<file path="src/rtl/vend_input_conditioner.sv">
// Coin/select front-end: two-flop sync, debounce, press-edge detect, and a one-output-per-cycle
// arbiter that serialises coin and select pulses and diverts coins to coin_reject at full credit.
//   state    | meaning
//   IDLE     | waiting for press events; coin wins a same-cycle tie
//   SEL_PEND | coin issued last cycle, deferred select issues now
module vend_input_conditioner #(
   parameter int DEBOUNCE_CYCLES = 16,
   parameter int MAX_CREDIT      = 5
) (
   input  logic       clk,
   input  logic       reset,
   input  logic       coin_raw,
   input  logic       sel_raw,
   input  logic [2:0] credit,
   output logic       m,
   output logic       a,
   output logic       coin_reject
);

   localparam int             CW       = $clog2(DEBOUNCE_CYCLES) + 1;
   localparam logic [CW-1:0]  CNT_LAST = CW'(DEBOUNCE_CYCLES - 1);

   localparam logic IDLE     = 1'b0;
   localparam logic SEL_PEND = 1'b1;

   // Channel index 0 is the coin slot, index 1 the select button.
   logic [1:0]    meta_q, meta_d;
   logic [1:0]    sync_q, sync_d;
   logic [1:0]    db_q, db_d;
   logic [1:0]    db_dly_q, db_dly_d;
   logic [CW-1:0] cnt_q [2];
   logic [CW-1:0] cnt_d [2];

   logic          state_q, state_d;
   logic          coin_pend_q, coin_pend_d;
   logic          m_q, m_d;
   logic          a_q, a_d;
   logic          rej_q, rej_d;

   logic [1:0]    press_ev;
   logic          coin_ev;
   logic          sel_ev;
   logic          coin_req;
   logic          credit_full;

   assign press_ev    = db_q & ~db_dly_q;
   assign coin_ev     = press_ev[0];
   assign sel_ev      = press_ev[1];
   assign coin_req    = coin_ev | coin_pend_q;
   assign credit_full = ({29'd0, credit} >= 32'(MAX_CREDIT));

   always_comb begin
      meta_d   = {sel_raw, coin_raw};
      sync_d   = meta_q;
      db_dly_d = db_q;
      db_d     = db_q;
      cnt_d    = cnt_q;
      for (int i = 0; i < 2; i++) begin
         if (sync_q[i] == db_q[i]) begin
            cnt_d[i] = '0;
         end else if (cnt_q[i] == CNT_LAST) begin
            db_d[i]  = sync_q[i];
            cnt_d[i] = '0;
         end else begin
            cnt_d[i] = cnt_q[i] + CW'(1);
         end
      end
   end

   always_comb begin
      state_d     = state_q;
      coin_pend_d = coin_pend_q;
      m_d         = 1'b0;
      a_d         = 1'b0;
      rej_d       = 1'b0;
      case (state_q)
         IDLE: begin
            if (coin_req) begin
               if (credit_full) rej_d = 1'b1;
               else             m_d   = 1'b1;
               coin_pend_d = 1'b0;
               if (sel_ev) state_d = SEL_PEND;
            end else if (sel_ev) begin
               a_d = 1'b1;
            end
         end
         SEL_PEND: begin
            a_d     = 1'b1;
            state_d = IDLE;
            // Unreachable with legal debounce spacing, but a coin here must not be lost.
            if (coin_ev) coin_pend_d = 1'b1;
         end
         default: state_d = IDLE;
      endcase
   end

   always_ff @(posedge clk) begin
      if (!reset) begin
         meta_q      <= '0;
         sync_q      <= '0;
         db_q        <= '0;
         db_dly_q    <= '0;
         cnt_q       <= '{default: '0};
         state_q     <= IDLE;
         coin_pend_q <= 1'b0;
         m_q         <= 1'b0;
         a_q         <= 1'b0;
         rej_q       <= 1'b0;
      end else begin
         meta_q      <= meta_d;
         sync_q      <= sync_d;
         db_q        <= db_d;
         db_dly_q    <= db_dly_d;
         cnt_q       <= cnt_d;
         state_q     <= state_d;
         coin_pend_q <= coin_pend_d;
         m_q         <= m_d;
         a_q         <= a_d;
         rej_q       <= rej_d;
      end
   end

   assign m           = m_q;
   assign a           = a_q;
   assign coin_reject = rej_q;

endmodule

</file>
<file path="config.mk">
export PLATFORM = ihp-sg13g2
export DESIGN_NAME = vend_input_conditioner
export DESIGN_NICKNAME = d
export VERILOG_FILES = /design/src/rtl/vend_input_conditioner.sv
export SDC_FILE = /design/constraint.sdc
export NUM_CORES = 1
export LEC_CHECK = 0
export BUFFER_PORTS_ARGS = -buffer_cell sg13g2_buf_2
export CAP_MARGIN = 40
export CORE_ASPECT_RATIO = 0.9
export CORE_MARGIN = 25
export CORE_UTILIZATION = 30
export CTS_BUF_LIST = sg13g2_buf_4 sg13g2_buf_8
export DETAILED_ROUTE_END_ITERATION = 6
export SYNTH_ARGS = -nofsm -noshare
export SYNTH_HDL_FRONTEND = slang
export SYNTH_SLANG_ARGS = --single-unit
</file>
<file path="constraint.sdc">
create_clock -name clk -period 1.03 [get_ports clk]
set_clock_uncertainty 0.05 [all_clocks]
set_input_delay 0.206 -clock clk [delete_from_list [all_inputs] [get_ports clk]]
set_output_delay 0.206 -clock clk [all_outputs]
set_load 0.01 [all_outputs]
</file>
# Yosys cells after proc, flatten, opt, wreduce, memory -nomap -nowiden
# Cells that the tools add are included.
dict set report totals {
  regBits 23
  inputBits 7
  out_inout_bits 3
}
dict set report classes {
  n_eq_ne 6
  n_bitwise 8
  n_mux 10
  n_reduce_logical 6
  order_cmp 1
  add_sub_neg 2
}
# op count
set op_table {}
lappend op_table {{5-bit by 1-bit adder with 5-bit output (second input constant)} 2}
lappend op_table {{5-bit by 4-bit == test with 1-bit output (second input constant)} 2}
lappend op_table {{3-bit OR reduction} 3}
lappend op_table {{1-bit 2-to-1 mux} 7}
lappend op_table {{1-bit case mux with 2 select lines} 3}
lappend op_table {{2-bit AND reduction} 3}
lappend op_table {{1-bit NOT} 5}
lappend op_table {{3-bit greater-or-equal comparator (second input constant)} 1}
lappend op_table {{2-bit AND} 1}
lappend op_table {{1-bit == test} 2}
lappend op_table {{2-bit by 1-bit != test with 1-bit output (second input constant)} 1}
lappend op_table {{2-bit != test (second input constant)} 1}
lappend op_table {{2-bit NOT} 1}
lappend op_table {{1-bit OR} 1}

# Depth between registers and ports, before layout
# Gate-level depths: netlist of run 1.
dict set report depth {
  depth_word 5
  mapped_depth 3
}

# Worst setup path before layout of run 1
# OpenSTA, ideal clock, no wires.
dict set report synth_path {
  path_kind {register -> register}
  start {reg cnt_q[0] (netlist name)}
  end {reg db_q[1], in the netlist db_dly_d[1]}
  path_slack_ps 286
  t_arrival_ps 572
  path_stages_with_launch 4
  path_buffers 0
  period_less_slack_ps 744
  path_cell_list {dfrbpq_1 nand4_1 nor2_2 mux2_1}
}
dict set report synth_between {
  elab_chain_len 2
}
# element line
set synth_rtl {}
lappend synth_rtl {{start: declaration} 31} ;# logic [CW-1:0] cnt_q [2];
lappend synth_rtl {{start signal: assignment} 114} ;# cnt_q <= cnt_d;
lappend synth_rtl {{5-bit by 4-bit == test with 1-bit output} 61} ;# end else if (cnt_q[i] == CNT_LAST) begin
lappend synth_rtl {{2-bit AND reduction (no source line)} -}
lappend synth_rtl {{end signal: assignment} 101} ;# db_q <= '0;
lappend synth_rtl {{end signal: assignment} 112} ;# db_q <= db_d;
lappend synth_rtl {{end: declaration} 29} ;# logic [1:0] db_q, db_d;
# Every way passes these cells.
# A chain may end at the register's enable or synchronous reset.

# Worst setup path after layout of run 1
# Same ends and word-level chain as after synthesis.

==> flow_summary.toml, run 1 <==
[route]
wl_metal2_um = 1047
routedWlPerCell_um = 18.00
ant_nets = 0
drc_errors = 0
dr.pass1.iters = 4
viasPerCell = 4.832
vias = 546
drt_iter0_markers = 19
wl_metal3_um = 987
wl_metal4_um = 0
drt_wl_total_um = 2034

[synthesis]
synthesis.area_mm2 = 0.001675
yosys.area.top_type = "dfrbpq_1"
yosys_warnings = 1
synth_cells = 76
synthTopCellsByArea = "dfrbpq_1, xor2_1, nor2_1"
synth_cell_type_count = 21
ys_seq_area_share_pct = 67.28
synth_top_area_share_pct = 67.28
ys_seq_elements = 23
postSynthAreaPerCell_um2 = 22.04

[critical_path]
slowest_stage = "dfrbpq_1"
path_cells = "nand4_1 -> nor2_2 -> mux2_1"
end_kind = "flop"
cp_max_fo = 5
path_class = "reg -> reg"
start_kind = "flop"
cp.buffers_inverters = 0
arrival_ns = 0.85
cp.required_ns = 1.06
critPathTopFamily = "simple AND/OR/NAND/NOR gates"
cpPeakStageDelay_ns = 0.23
rrSetupSlack_ns = 0.21

[cells_and_area]
nFillCells = 340
diodes = 0
syn2layout_area_growth_pct = 18.64
drive_above_1_share_pct = 16.81
final_util_pct = 37.32
final_cells = 113
num-nets-final = 121

[clock_network]
post-cts-setup-buffers = 0
htreeDepth = 2
clockBufferDepth = 2
cts_buffers = 5
clock_latency_ns = 0.19
cts-resized-gates = 0
holdBufCountCts = 0
cts.sinks = 23
clkTransAtPathRegs_ns = 0.05
cts-root-buf = "buf_4"
cts_tree = "done"

[placed_design]
place_inst = 107
hpwl_um = 1591
portBuffers = 9
place_congestion = 0.4858

[sta]
period_share_pct = 79.82
drv_fanout = 0
max_freq_ghz = 1.216
slew_headroom_pct = 91.43
hold_viol = 0
whs_ns = 0.1144
setup_viol = 0
fin_setup_tns_ns = 0
tightestPinTransition_ns = 0.2150
slew_viol_final = 0
rsz0062_at_grt = "false"
min_period_ns = 0.8222

[pwr]
combPwrFrac_pct = 1.9
power.leakage_nw = 213.9
ir_worst_vdd_mv = 2.192
switchingPower_mw = 0.2114
p_int_mw = 1.408
powerDensity_mw_per_mm2 = 815.2
pwr-share-clk_pct = 22.9
pwr-share-seq_pct = 75.2
swShare_pct = 13.05
p_total_mw = 1.620

[floorplanning]
floorplan.rows = 18
core-area_mm2 = 0.005323
ioPinCount = 10
n_tap_cell = 0
die_y_um = 120.9
die_x_um = 128.8
die_area_mm2 = 0.01556
initial_core_util_pct = 31.46

[global_routing]
antenna_found_initial = 0
grt_max_degree = 9
overflow = 0
track_usage_pct = 2.093
grt_pass1_wl_um = 3283
grt_pass1_vias = 570

[worst_hold_path]
hold_class = "in -> reg"

[job]
maxCapViolations = 0

[run_status]
outcome = "finished clean"
-- layout make-up --
class                   instances  area [um2]  area share (%)
multi-input cells              47       504.4           25.39
inverters                       4       21.77           1.096
flip-flops and latches         23        1127           56.71
clock buffers                   5       72.58           3.653
clock inverters                 1       5.443          0.2740
repair buffers                 10       88.91           4.475
tie cells                      23       166.9           8.402
-- worst reg2reg max path, stage by stage (launching register included) --
cell and delay (ns):
dfrbpq_1 0.23, nand4_1 0.19, nor2_2 0.08, mux2_1 0.16
-- path summary, 6_finish.rpt --
path / from / end / depth (start not counted)
worst max register to register: cnt_q[0] / db_dly_d[1] / 3
worst min register to register: meta_q[0] / sync_q[0] / 1
worst min-delay path: coin_raw / meta_q[0] / 2
worst max-delay path: cnt_q[0] / db_dly_d[1] / 3
-- power by group through the flow --
stage	clock network [mW]	logic (mW)	registers [mW]
floorplan	0	0.0211	1.23
global placement	0	0.0299	1.23
detailed placement	0	0.0306	1.23
CTS	0.386	0.0307	1.22
global route	0.420	0.0368	1.22
finish	0.371	0.0315	1.22
-- layout by cell type, fill, tap and decap left out, types with 4 or more instances in the layout --
cell type / synthesis / layout
nor2_1: 10 / 10
tiehi: 1 / 23
buf_4: 1 / 5
xor2_1: 6 / 6
and2_1: 7 / 7
dfrbpq_1: 23 / 23
nand2_1: 4 / 4
buf_2: 0 / 9
inv_1: 4 / 5
-- sequential cells by signal, summed over array words and instances (netlist names) --
name         count
coin_pend_q      1
a                1
cnt_q           10
coin_reject      1
meta_q           2
db_dly_d         2
sync_q           2
m                1
state_q          1
db_dly_q         2
-- cells by family after synthesis --
kind of cell | count (synthesis) | synth area share [%]
and+or+nand+nor | 34 | 19.39
muxes | 2 | 2.167
other | 1 | 0.4334
buffers and inverters | 5 | 2.167
xor gates and xnor gates | 8 | 6.934
AOI/OAI and AO/OA | 3 | 1.625
DFF | 23 | 67.28
-- cells in the mapped netlist, drive strengths merged --
library cell  instances
and2                  7
mux2                  2
or4                   1
xor2                  6
xnor2                 2
dfrbpq               23
nand3                 2
nor2                 12
tiehi                 1
a21oi                 1
nor2b                 1
buf                   1
o21ai                 2
inv                   4
nand4                 2
nand2                 4
and4                  2
nor4                  1
nor3                  2
-- layer usage --
layer	share of wire (%)	vias up	global-route usage, %
Metal1	-	318	-
Metal2	51	228	4.814
Metal3	49	0	3.675
Metal4	0	0	0
Metal5	0	-	0
-- through the flow --
stage	worst slack (ns)	cell area, um2
2_1_floorplan	0.2862	1834
3_3_place_gp	0.2197	1909
3_5_place_dp	0.2014	1909
4_1_cts	0.1908	1987
5_1_grt	0.1443	1987
6_report	0.2078	1987
(Power assumes the default switching activity.)
==> run 2: changes to the inputs <==
--- a/config.mk
+++ b/config.mk
@@ -5,6 +5,7 @@
 export SDC_FILE = /design/constraint.sdc
 export NUM_CORES = 1
 export LEC_CHECK = 0
+export ABC_AREA = 1
 export BUFFER_PORTS_ARGS = -buffer_cell sg13g2_buf_2
 export CAP_MARGIN = 40
 export CORE_ASPECT_RATIO = 0.9
==> constraint.sdc (replaced) <==
create_clock -name clk -period 0.8 [get_ports clk]
set_clock_uncertainty 0.05 [all_clocks]
set_input_delay 0.16 -clock clk [delete_from_list [all_inputs] [get_ports clk]]
set_output_delay 0.16 -clock clk [all_outputs]
set_load 0.01 [all_outputs]
==> run 2 against run 1 <==
Against the previous run: total power grew 30%; core utilization grew 3.5 points; cell count grew 32%; maximum frequency grew 4.8%; combinational power grew 68%; non-clock buffer count grew 14; design area grew 13%; wire length grew 12%; global-route usage is essentially flat; first-iteration DRC count grew 26%; clock power grew 29%; critical path depth grew 2; critical path type unchanged; largest cell class unchanged; highest routed layer is now Metal4.
==> flow_summary.toml, run 2 <==
[route]
viasPerCell = 4.430
vias = 660
wl_metal2_um = 1271
drt_wl_total_um = 2282
drt_iter0_markers = 24
top_layer = "Metal4"
ant_nets = 0
dr.pass1.iters = 4
routedWlPerCell_um = 15.32
wl_metal4_um = 24
drc_errors = 0
wl_metal3_um = 985

[cells_and_area]
final_util_pct = 40.84
num-nets-final = 157
syn2layout_area_growth_pct = 25.25
final_cells = 149
final_cell_mix = "tiehi, inv_1, dfrbpq_1, buf_2, buf_1"
largest_reg_flops = 10
diodes = 0
top_register = "cnt_q"
final_area_mm2 = 0.002241
nFillCells = 351
mostFrequentLayoutCell = "tiehi"
drive_above_1_share_pct = 26.85

[synthesis]
synthTopCellsByArea = "dfrbpq_1, inv_1, nand2_1"
ys_seq_elements = 23
synth_cells = 98
yosysMostFrequentCell = "dfrbpq_1"
ys.flop_type = "dfrbpq_1"
synth_cell_type_count = 19
synth_top_area_share_pct = 62.98
ys_seq_area_share_pct = 62.98
yosys_warnings = 1
yosys.area.top_type = "dfrbpq_1"
synthesis.area_mm2 = 0.001789
postSynthAreaPerCell_um2 = 18.26
synthTopCellsByCount = "dfrbpq_1, inv_1, nand2_1, nor2_1"

[clock_network]
cts_tree = "done"
cts-root-buf = "buf_4"
clockBufferDepth = 2
cts.sinks = 23
cts_buffers = 5
clock_latency_ns = 0.19
clkTransAtPathRegs_ns = 0.04
htreeDepth = 2
holdBufCountCts = 0

[floorplanning]
initial_core_util_pct = 32.61
n_tap_cell = 0
core-area_mm2 = 0.005487
die_x_um = 131.4
die_y_um = 123.3
floorplan.rows = 18
die_area_mm2 = 0.01620
ioPinCount = 10

[global_routing]
antenna_found_initial = 0
overflow = 0
grt_max_degree = 9
grt_pass1_wl_um = 3664
grt_pass1_vias = 661
track_usage_pct = 2.107

[critical_path]
slowest_stage = "dfrbpq_1"
path_class = "reg -> reg"
cp_max_fo = 3
worst_path_most_repeated_cell = "nand2_2"
cpPeakStageDelay_ns = 0.19
cp.required_ns = 0.82
end_kind = "flop"
arrival_ns = 0.81
start_kind = "flop"
path_cells = "nand2_2 -> nor3_2 -> nand2_2 -> nand2b_1 -> nor2b_1"

[pwr]
powerDensity_mw_per_mm2 = 936.3
power.leakage_nw = 208.4
ir_worst_vdd_mv = 8.487

[placed_design]
place_congestion = 0.4631
dp_slack_ns = -0.02970
hpwl_um = 1705
dpl_cell_area_mm2 = 0.002029
place_inst = 134
portBuffers = 9

[sta]
max_freq_ghz = 1.275
setup_viol = 0
tightestPinTransition_ns = 0.1567
drv_fanout = 0
rsz0062_at_grt = "true"
fin_ws_ns = 0.01544
period_share_pct = 98.07
slew_headroom_pct = 93.75
min_period_ns = 0.7846
slew_viol_final = 0
hold_viol = 0
fin_setup_tns_ns = 0

[worst_hold_path]
hold_class = "in -> reg"

[job]
maxCapViolations = 0

[run_status]
outcome = "finished clean"
## run 2: cell count changes after synthesis, sizes merged, moves of 2 or more
cell / previous run / this run
a21oi: 1 / 6
nand3b: 0 / 2
and4: 2 / 0
nor3: 2 / 7
nand4: 2 / 0
nand2: 4 / 14
xor2: 6 / 0
nand2b: 0 / 3
inv: 4 / 20
nor2: 12 / 9
mux2: 2 / 0
and2: 7 / 0
nor2b: 1 / 3
## run 2: logic make-up after synthesis
logic type / Yosys count / synth area share (%)
compound gates: 8 / 4.361
flops: 23 / 62.98
xor+xnor: 3 / 2.434
simple gates: 42 / 20.49
buf+inv: 21 / 9.331
other cells: 1 / 0.4057
## run 2: worst paths after layout
path                             startpoint           to  slack, ns  depth (start not counted)
worst max register to register     cnt_q[5]  db_dly_d[0]       0.02                          5
worst min-delay path               coin_raw    meta_q[0]       0.06                          3
worst max-delay path               cnt_q[5]  db_dly_d[0]       0.02                          5
worst min register to register  db_dly_q[1]      state_q       0.20                          1
## run 2: cell type report
cell class	count	area, um2	area share, %
Inverter	20	123.4	5.506
Clock inverter	1	5.443	0.2429
Tie cell	23	166.9	7.449
Multi-Input combinational cell	53	531.6	23.72
Timing Repair Buffer	24	205.0	9.150
Clock buffer	5	72.58	3.239
Sequential cell	23	1136	50.69
## run 2: what timing repair did
action                                  in CTS  in global routing
setup buffers                                1                  8
resized for setup                            1                 18
endpoints found under the setup margin       3                 11
endpoints found under the hold margin        0                  0
pin swaps                                    0                  6
## run 2: where the power goes
group          switching (mW)  internal, mW
Sequential            0.00353          1.57
Combinational          0.0330        0.0199
Clock                   0.242         0.234
Total                   0.279          1.82
## run 2: through the flow
step / hold slack (ns) / power, mW
6_report: 0.06157 / 2.098
5_1_grt: 0.05535 / 2.177
4_1_cts: 0.05586 / 2.114
3_5_place_dp: 0.1912 / 1.634
3_3_place_gp: 0.1858 / 1.633
2_1_floorplan: 0.1822 / 1.627
## run 2: worst max-delay path, delay by kind of cell, from the launching register on
| family | cells | cell delay (ns) |
|---|---|---|
| and+or+nand+nor | 5 | 0.42 |
| DFF | 1 | 0.19 |
## run 2: layer usage
metal,vias to the layer above,global-route usage [%]
Metal1,398,-
Metal2,258,5.659
Metal3,4,3.064
Metal4,0,0
Metal5,-,0
==> run 3: changes to the inputs <==
==> constraint.sdc (replaced) <==
create_clock -name clk -period 1 [get_ports clk]
set_clock_uncertainty 0.05 [all_clocks]
set_input_delay 0.2 -clock clk [delete_from_list [all_inputs] [get_ports clk]]
set_output_delay 0.2 -clock clk [all_outputs]
set_load 0.01 [all_outputs]
==> run 3 against run 2 <==
Against the previous run: maximum frequency down 5.9%; sequential power down 20%; via count decreased by 8.5%; largest cell class unchanged; largest power group unchanged.
==> flow_summary.toml, run 3 (same netlist as run 2, synthesis figures left out) <==
[floorplanning]
die_area_mm2 = 0.01620
floorplan.rows = 18
die_x_um = 131.4
ioPinCount = 10
die_y_um = 123.3
n_tap_cell = 0
initial_core_util_pct = 32.61
core-area_mm2 = 0.005487

[critical_path]
rrSetupSlack_ns = 0.17
cp_max_fo = 4
end_kind = "flop"
ff2ff_path_depth = 3
cpPeakStageDelay_ns = 0.22
worst-path-stages = 3
cp.buffers_inverters = 0
path_class = "reg -> reg"
crit_start = "db_dly_d[0]"
cp.required_ns = 1.00
critPathTopFamily = "simple AND/OR/NAND/NOR gates"
r2r-end = "state_q"
start_kind = "flop"
r2r_start = "db_dly_d[0]"
slowest_stage = "dfrbpq_1"
path_cells = "a21oi_1 -> nand3b_1 -> nor3_1"
arrival_ns = 0.84

[global_routing]
grt_pass1_vias = 633
grt_max_degree = 9
antenna_found_initial = 0
overflow = 0
grt_pass1_wl_um = 3628
track_usage_pct = 2.040

[sta]
slew_viol_final = 0
min_period_ns = 0.8336
whs_ns = 0.1043
hold_viol = 0
drv_fanout = 0
setup_viol = 0
tightestPinTransition_ns = 0.1686
max_freq_ghz = 1.200
period_share_pct = 83.36
rsz0062_at_grt = "false"
slew_headroom_pct = 93.28
fin_setup_tns_ns = 0

[cells_and_area]
final_util_pct = 37.73
top_register = "cnt_q"
syn2layout_area_growth_pct = 15.72
final_cell_mix = "dfrbpq_1, tiehi, inv_1, nand2_1"
diodes = 0
largest_reg_flops = 10
nFillCells = 358
num-nets-final = 143
drive_above_1_share_pct = 14.07
final_cells = 135

[route]
viasPerCell = 4.474
drt_iter0_markers = 14
drt_wl_total_um = 2116
vias = 604
routedWlPerCell_um = 15.67
drc_errors = 0
dr.pass1.iters = 4
ant_nets = 0

[pwr]
power.leakage_nw = 217.8
p_total_mw = 1.670
ir_worst_vdd_mv = 3.260
powerDensity_mw_per_mm2 = 806.9

[clock_network]
clock_latency_ns = 0.19
post-cts-setup-buffers = 0
cts_buffers = 5
clkTransAtPathRegs_ns = 0.04
holdBufCountCts = 0
cts.sinks = 23
clockBufferDepth = 2
cts-resized-gates = 0
cts-root-buf = "buf_4"
htreeDepth = 2
cts_tree = "done"

[placed_design]
portBuffers = 9
place_inst = 129
hpwl_um = 1686
place_congestion = 0.4631

[worst_hold_path]
holdPathStages = 3
worst_hold_startpoint = "coin_raw"
hold_class = "in -> reg"
min_to = "meta_q[0]"

[job]
maxCapViolations = 0

[run_status]
outcome = "finished clean"
==> run 3: changes by cell type in the layout (fill, tap and decap cells not counted), moves of 4 or more <==
cell	change
buf_2	-4
nand2_2	-4
nand2_1	+4
dfrbpq_2	-5
dfrbpq_1	+5
buf_1	-9
==> run 3: report_power, final <==
| part | internal, mW | switching [mW] | total (mW) |
|---|---|---|---|
| clock | 0.187 | 0.191 | 0.379 |
| combinational | 0.0137 | 0.0233 | 0.0371 |
| sequential | 1.25 | 0.00384 | 1.25 |
==> run 3: routing by layer <==
metal / vias up / wire length, um / global-route usage [%] / part of all wire, %
Metal4: 0 / 0 / 0 / 0
Metal3: 0 / 908 / 2.999 / 43
Metal1: 369 / - / - / -
Metal2: 235 / 1207 / 5.437 / 57
Metal5: - / 0 / 0 / 0
==> run 3: worst max-delay path by stage <==
stage,slack (ns),to
after floorplan,0.26,db_dly_d[1]
after global placement,0.18,state_q
after detailed placement,0.15,state_q
after CTS,0.14,state_q
after global routing,0.05,state_q
final,0.17,state_q
==> run 3: worst register-to-register path, delay by kind of cell, from the launching register on <==
family	cells	stage delay, ns
flops	1	0.22
simple gates	2	0.32
compound gates	1	0.11
==> run 3: cell type report <==
| class | instances | area [um2] | area share (%) |
|---|---|---|---|
| Sequential cell | 23 | 1127 | 54.43 |
| Clock buffer | 5 | 72.58 | 3.506 |
| Multi-Input combinational cell | 53 | 488.1 | 23.58 |
| Tie cell | 23 | 166.9 | 8.063 |
| Timing Repair Buffer | 10 | 88.91 | 4.294 |
| Inverter | 20 | 121.6 | 5.872 |
| Clock inverter | 1 | 5.443 | 0.2629 |
==> run 3: through the flow <==
step	area [um2]	setup slack [ns]
2_1_floorplan	1949	0.2616
3_3_place_gp	1992	0.1811
3_5_place_dp	1992	0.1541
4_1_cts	2070	0.1381
5_1_grt	2070	0.04855
6_report	2070	0.1664
